**src/rtl/uart_rx_fsm.sv**
```systemverilog
// UART receive frame sequencer: tracks start/data/parity/stop bits from the
// external edge/bit counter and strobes the sampler, deserializer and checkers.
module uart_rx_fsm #(
  parameter int DATA_BITS  = 8,
  parameter int PRESCALE_W = 6
) (
  input  logic                  clk_RX,
  input  logic                  rst,
  input  logic                  RX_IN,
  input  logic                  PAR_EN,
  input  logic [PRESCALE_W-1:0] prescale,
  input  logic [PRESCALE_W-1:0] edge_cnt,
  input  logic [3:0]            bit_cnt,
  input  logic                  strt_glitch,
  input  logic                  par_err,
  input  logic                  stp_err,
  output logic                  edge_cnt_enable,
  output logic                  dat_samp_en,
  output logic                  deser_en,
  output logic                  strt_chk_en,
  output logic                  par_chk_en,
  output logic                  stp_chk_en,
  output logic                  data_valid,
  output logic                  par_err_o,
  output logic                  stp_err_o,
  output logic                  busy
);

  typedef enum logic [2:0] {IDLE, START, DATA, PARITY, STOP, DONE} state_t;

  localparam logic [3:0] LAST_BIT = 4'(DATA_BITS);

  state_t                state, nxt;
  logic                  par_en_r, perr_r;
  logic [PRESCALE_W-1:0] p_eff, chk_pt, end_pt;
  logic                  at_chk, at_end, go_done;

  // Anything other than 16 or 32 runs as 8x oversampling.
  always_comb begin
    case (prescale)
      PRESCALE_W'(16): p_eff = PRESCALE_W'(16);
      PRESCALE_W'(32): p_eff = PRESCALE_W'(32);
      default:         p_eff = PRESCALE_W'(8);
    endcase
  end

  assign chk_pt  = (p_eff >> 1) + PRESCALE_W'(1);
  assign end_pt  = p_eff - PRESCALE_W'(1);
  assign at_chk  = (edge_cnt == chk_pt);
  assign at_end  = (edge_cnt == end_pt);
  assign go_done = (state == STOP) && at_chk;
  assign busy    = (state != IDLE);

  always_ff @(posedge clk_RX or negedge rst) begin
    if (!rst) state <= IDLE;
    else      state <= nxt;
  end

  always_comb begin
    nxt             = state;
    edge_cnt_enable = 1'b0;
    dat_samp_en     = 1'b0;
    deser_en        = 1'b0;
    strt_chk_en     = 1'b0;
    par_chk_en      = 1'b0;
    stp_chk_en      = 1'b0;
    case (state)
      IDLE: if (!RX_IN) nxt = START;
      START: begin
        edge_cnt_enable = 1'b1;
        dat_samp_en     = 1'b1;
        strt_chk_en     = at_chk;
        if (at_chk && strt_glitch) nxt = IDLE;
        else if (at_end)           nxt = DATA;
      end
      DATA: begin
        edge_cnt_enable = 1'b1;
        dat_samp_en     = 1'b1;
        deser_en        = at_chk;
        if (at_end && bit_cnt == LAST_BIT) nxt = par_en_r ? PARITY : STOP;
      end
      PARITY: begin
        edge_cnt_enable = 1'b1;
        dat_samp_en     = 1'b1;
        par_chk_en      = at_chk;
        if (at_end) nxt = STOP;
      end
      STOP: begin
        edge_cnt_enable = 1'b1;
        dat_samp_en     = 1'b1;
        stp_chk_en      = at_chk;
        // Leave at mid stop-bit so a back-to-back start edge is seen from DONE.
        if (at_chk) nxt = DONE;
      end
      DONE:    nxt = RX_IN ? IDLE : START;
      default: nxt = IDLE;
    endcase
  end

  // Result flags are registered on the STOP->DONE transition, so they are
  // high exactly during the DONE cycle.
  always_ff @(posedge clk_RX or negedge rst) begin
    if (!rst) begin
      par_en_r   <= 1'b0;
      perr_r     <= 1'b0;
      data_valid <= 1'b0;
      par_err_o  <= 1'b0;
      stp_err_o  <= 1'b0;
    end else begin
      data_valid <= go_done && !perr_r && !stp_err;
      par_err_o  <= go_done && perr_r;
      stp_err_o  <= go_done && stp_err;
      if ((state == IDLE || state == DONE) && !RX_IN) par_en_r <= PAR_EN;
      if (state == DONE)   perr_r <= 1'b0;
      else if (par_chk_en) perr_r <= par_err;
    end
  end

endmodule
```
**config.mk**
```make
export PLATFORM = asap7
export DESIGN_NAME = uart_rx_fsm
export DESIGN_NICKNAME = d
export VERILOG_FILES = /design/src/rtl/uart_rx_fsm.sv
export SDC_FILE = /design/constraint.sdc
export NUM_CORES = 1
export LEC_CHECK = 0
export BUFFER_PORTS_ARGS = -buffer_cell BUFx2_ASAP7_75t_R
export CORE_AREA = 1 1 5.7 5.9
export CORNER = WC
export DETAILED_ROUTE_END_ITERATION = 16
export DIE_AREA = 0 0 6.7 6.9
export PLACE_DENSITY_LB_ADDON = 0.25
export RECOVER_POWER = 25
export SYNTH_ARGS = -nofsm -noshare
export SYNTH_HDL_FRONTEND = slang
export SYNTH_SLANG_ARGS = --single-unit
```
**constraint.sdc**
```tcl
# times in ps, capacitances in fF
create_clock -name clk_RX -period 1127 [get_ports clk_RX]
set_clock_uncertainty 20 [all_clocks]
set_input_delay 56.35 -clock clk_RX [delete_from_list [all_inputs] [get_ports clk_RX]]
set_output_delay 56.35 -clock clk_RX [all_outputs]
set_load 0.5 [all_outputs]
```
==> impl_metrics.json, run 1 <==
{
  "dieArea_um2": 46.2,
  "antennaDiodeCount": 0,
  "holdPathStages": 2,
  "postCtsSetupBuffers": 0,
  "reg2reg_from": "state[0]$_DFFE_PN0P_",
  "p_int_uw": 22.5,
  "period_needed_ps": 489,
  "grt_pass1_wl_um": 365,
  "cp-endpoint": "deser_en",
  "critical_path_class": "input port to output pin",
  "startpoint": "prescale[1]",
  "globalplace.congestion": 0.493,
  "powerDensity_mw_per_mm2": 2530,
  "drt-total-wl_um": 213,
  "ys_types": 32,
  "r2r_slack_ps": 680,
  "ys.flop_type": "DFFASRHQNx1",
  "yosys-top-cells-area": "DFFASRHQNx1, INVx1, OA21x2",
  "clock_sinks": 8,
  "die_w_um": 6.70,
  "pwr-share-seq": 0.291,
  "clkPwrFrac": 0.112,
  "cts_resized": 0,
  "critPathArrivalTime_ps": 413,
  "required_ps": 1051,
  "grt_max_degree": 10,
  "nets": 157,
  "synth_cells": 92,
  "dpl.hpwl_um": 184,
  "max_stage_delay_ps": 90,
  "hold_viol": 0,
  "cp_num_buf_inv": 2,
  "critPathTopFamily": "simple AND/OR/NAND/NOR gates",
  "die_height_um": 6.90,
  "p_sw_uw": 14.8,
  "sw_frac_of_total": 0.395,
  "path_depth": 7,
  "slew_headroom": 0.635,
  "grt_usage": 0.0608,
  "rsz0062_at_grt": "no",
  "finalWorstSetupSlack_ps": 638,
  "ys_top_cells_by_count": "INVx1, AND3x1, DFFASRHQNx1",
  "clk_pin_slew_worst_paths_ps": 22,
  "drc_errors": 0,
  "synth_most_common_cell": "INVx1",
  "drt_iter0_markers": 14,
  "grt_overflow_total": 0,
  "area_delta_synth_final_pct": 32.5,
  "drive_gt1_frac": 0.455,
  "leakage_nw": 146,
  "wl_per_cell_um": 1.28,
  "p_comb_frac": 0.597,
  "path_max_fanout": 7,
  "viasPerCell": 5.71,
  "netlist.area_leader.share": 0.272,
  "p_total_uw": 37.4,
  "min_path_type": "input port to flop",
  "final-setup-viol-count": 0,
  "fillers": 122,
  "cts.path.max_buffers": 2,
  "dr.pass1.iters": 2,
  "cts-buffers-inserted": 3,
  "core_um2": 21.3,
  "yosys_warnings": 1,
  "port_buffers": 32,
  "grt_pass1_vias": 974,
  "critPathLaunchType": "input port",
  "netlist_area_um2": 11.2,
  "final.setup.tns_ps": 0,
  "initial_core_util": 0.524,
  "cp_slowest_cell": "OR4x1",
  "syn_area_per_cell_um2": 0.121,
  "cts_tree": "built",
  "ys_seq_elements": 8,
  "reg2reg_depth": 6,
  "drv_slew": 0,
  "clockRootBuffer": "BUFx2",
  "yosysTopAreaCell": "DFFASRHQNx1",
  "clk_latency_ps": 55,
  "rows": 17,
  "crit_chain": "BUFx2 > OR4x1 > OA31x2 > OR4x1 > NOR2x2 > AND3x1 > BUFx2",
  "drv_cap": 0,
  "worst_pin_slew_ps": 117,
  "io_pins": 33,
  "ir_drop_uv": 1220,
  "max_freq_ghz": 2.04,
  "fin_crit_sh": 0.434,
  "cts.htree.levels": 1,
  "r2r_end": "state[1]$_DFFE_PN0P_",
  "worst_setup_path_end_kind": "output pin",
  "status": "finished clean",
  "ys_seq_area_frac": 0.272,
  "drtAntennaViolNets": 0,
  "pre_cts_slack_ps": 640,
  "num_vias": 948,
  "cts_hold_buf": 1,
  "async_flop_share": 1.00,
  "whs_ps": 7.33
}
[stage by stage]
stage,cells,utilization,cell area (um2)
2_1_floorplan,99,-,11.5
3_3_place_gp,161,0.677,14.4
3_5_place_dp,161,0.677,14.4
5_1_grt,166,0.694,14.8
6_report,166,0.694,14.8
4_1_cts,165,0.691,14.7
[power groups by stage]
stage          Clock [mW]  Combinational (mW)  Sequential [mW]
4_1_cts           0.00422              0.0223           0.0109
6_report          0.00419              0.0223           0.0109
3_3_place_gp            0              0.0222           0.0110
5_1_grt           0.00448              0.0235           0.0111
3_5_place_dp            0              0.0222           0.0110
2_1_floorplan           0              0.0199          0.00956
[how the worst min path moves through the flow]
stage | start | to | slack [ps]
global placement | rst | stp_err_o$_DFF_PN0_ | 38
finish | stp_err | stp_err_o$_DFF_PN0_ | 7
detailed placement | rst | stp_err_o$_DFF_PN0_ | 40
CTS | rst | state[2]$_DFFE_PN0P_ | 0.8
floorplan | rst | data_valid$_DFF_PN0_ | 8
global route | stp_err | stp_err_o$_DFF_PN0_ | 6
[state kept, by name, summed over array words and instances (netlist names)]
name,cells
state,3
data_valid,1
par_err_o,1
perr_r,1
stp_err_o,1
par_en_r,1
[per-layer routing]
| metal | global-route usage | wire [um] | up-vias |
|---|---|---|---|
| M1 | - | - | 394 |
| M2 | 0.110 | 66 | 470 |
| M3 | 0.112 | 97 | 67 |
| M4 | 0.0359 | 33 | 17 |
| M5 | 0.0442 | 17 | 0 |
| M6 | 0 | 0 | 0 |
| M7 | 0 | 0 | - |
[area by class of cell]
type                    instances  area [um2]  share of cell area
multi-input cells              61        6.94               0.469
flip-flops and latches          8        3.03               0.205
repair buffers                 34        2.48               0.167
well taps                      34       0.991              0.0670
inverters                      18       0.787              0.0532
tie cells                       8       0.350              0.0236
clock buffers                   3       0.219              0.0148
[cell usage in the layout, fill, tap and decap left out]
cell type	synthesis	final
AND2x2	3	3
AND2x4	1	1
AND3x1	8	8
AND4x1	1	1
AND4x2	1	1
AND5x1	1	1
AO211x2	1	1
AO21x1	1	1
AO22x2	1	1
AO31x2	1	1
AO32x1	3	3
AOI21x1	2	2
BUFx2	3	37
DFFASRHQNx1	8	8
INVx1	18	18
NAND2x1	4	4
NAND3x1	2	2
NOR2x1	2	2
NOR2x2	1	1
NOR3x1	1	1
OA211x2	1	1
OA21x2	7	7
OA31x2	2	2
OAI21x1	2	2
OR2x2	2	2
OR3x1	6	6
OR4x1	3	3
OR5x1	2	2
TIEHIx1	1	8
XNOR2x2	1	1
XOR2x2	1	1
[kinds of logic after synthesis]
kind of cell / synth area share
buffers and inverters: 0.103
and+or+nand+nor: 0.343
xor gates and xnor gates: 0.0287
AOI/OAI and AO/OA: 0.249
DFF: 0.272
other: 0.00392
No activity file was read; power rests on OpenSTA's default activity.
==> run 2: changes to the inputs <==
- CORE_AREA: 1 1 5.7 5.9 -> 1 1 6.1 6.3
- DIE_AREA: 0 0 6.7 6.9 -> 0 0 7.1 7.3
- clock period: 1127 -> 440 ps (I/O delays scaled with it)
==> impl_metrics.json, run 2 (synthesized netlist as in run 1, its figures left out) <==
{
  "status": "finished clean",
  "drt-total-wl_um": 239,
  "viasPerCell": 5.42,
  "p_total_uw": 102,
  "grt_overflow_total": 0,
  "drtAntennaViolNets": 0,
  "required_ps": 398,
  "dieArea_um2": 51.8,
  "whs_ps": 5.39,
  "seqCellArea_um2": 3.03,
  "drt_iter0_markers": 13,
  "multi_input_area_um2": 6.94,
  "worst_setup_path_end_kind": "output pin",
  "cts.path.max_buffers": 2,
  "final_cell_area_um2": 15.6,
  "place_area_um2": 14.9,
  "pre_cts_slack_ps": 11.8,
  "slew_headroom": 0.673,
  "cts_tree": "built",
  "powerDensity_mw_per_mm2": 6540,
  "nets": 166,
  "grt_pass1_wl_um": 418,
  "dpl.hpwl_um": 207,
  "drive_gt1_frac": 0.489,
  "leakage_nw": 155,
  "path_max_fanout": 8,
  "io_pins": 33,
  "max_freq_ghz": 2.39,
  "globalplace.congestion": 0.483,
  "rsz0062_at_grt": "no",
  "grt_usage": 0.0639,
  "postCtsSetupBuffers": 0,
  "clk_pin_slew_worst_paths_ps": 23,
  "mostFrequentLayoutCell": "BUFx2",
  "critPathArrivalTime_ps": 376,
  "die_height_um": 7.30,
  "clockRootBuffer": "BUFx2",
  "top_register": "state",
  "critPathLaunchType": "flop",
  "dr.pass1.iters": 3,
  "ir_drop_uv": 3000,
  "drv_cap": 0,
  "min_path_type": "input port to flop",
  "drc_errors": 0,
  "final-setup-viol-count": 0,
  "port_buffers": 32,
  "num_vias": 970,
  "grt_pass1_vias": 1060,
  "fin_crit_sh": 0.951,
  "drv_slew": 0,
  "wl_per_cell_um": 1.34,
  "cts-buffers-inserted": 3,
  "largest_reg_flops": 3,
  "critical_path_class": "flop to output pin",
  "die_w_um": 7.10,
  "period_needed_ps": 418,
  "clk_latency_ps": 55,
  "core_um2": 25.8,
  "fillers": 150,
  "cts.htree.levels": 1,
  "clock_sinks": 8,
  "finalWorstSetupSlack_ps": 21.7,
  "area_delta_synth_final_pct": 39.4,
  "grt_max_degree": 9,
  "final.setup.tns_ps": 0,
  "initial_core_util": 0.433,
  "hold_viol": 0,
  "rows": 19,
  "worst_pin_slew_ps": 105,
  "final_cell_mix": "BUFx2, INVx1, AND3x1, DFFASRHQNx1, TIEHIx1",
  "antennaDiodeCount": 0
}
## run 2: cell count changes in the layout (fill, tap and decap cells not counted)
| cell | previous run | this run |
|---|---|---|
| BUFx2 | 37 | 46 |
## run 2: area by class of cell
cell class,instances,share of cell area
well taps,38,0.0712
multi-input cells,61,0.446
clock buffers,3,0.0140
tie cells,8,0.0225
flip-flops and latches,8,0.195
inverters,18,0.0506
repair buffers,43,0.201
## run 2: path summary, 6_finish.rpt
path                                       from                    to  slack, ps  cells after the start
setup / recovery           state[2]$_DFFE_PN0P_       edge_cnt_enable         22                      4
hold reg to reg              perr_r$_DFFE_PN0P_  data_valid$_DFF_PN0_         77                      1
setup reg to reg           state[2]$_DFFE_PN0P_  state[1]$_DFFE_PN0P_         30                      5
hold / removal                            RX_IN  par_en_r$_DFFE_PN0P_          5                      4
min in group asynchronous                   rst  state[2]$_DFFE_PN0P_         11                      4
max in group asynchronous                   rst  data_valid$_DFF_PN0_        368                      4
## run 2: where the power goes
part	total, mW	leakage [nW]	internal (mW)	switching (mW)
clock	0.0109	2.83	0.00541	0.00547
sequential	0.0246	17.5	0.0206	0.00405
combinational	0.0664	135	0.0352	0.0310
total	0.102	155	0.0612	0.0405
## run 2: repair_timing
item | CTS | global route
hold buffers | 6 | 0
hold endpoints to repair | 11 | 0
resized for setup | 0 | 0
## run 2: per-layer routing
layer / wire length [um] / share of wire / track usage / vias to the layer above
M1: - / - / - / 412
M2: 73 / 0.31 / 0.106 / 485
M3: 125 / 0.52 / 0.141 / 55
M4: 23 / 0.096 / 0.0236 / 18
M5: 16 / 0.067 / 0.0410 / 0
M6: 0 / 0 / 0 / 0
M7: 0 / 0 / 0 / -
## run 2: through the flow
stage | utilization | instances
after floorplan | - | 99
after global placement | 0.579 | 170
after detailed placement | 0.579 | 170
after CTS | 0.604 | 179
after global routing | 0.604 | 179
final | 0.604 | 179
## run 2: worst max-delay path, stage by stage (launching register included)
cell and delay [ps]:
DFFASRHQNx1 131, INVx1 41, AND3x1 72, OR2x2 50
BUFx2 26
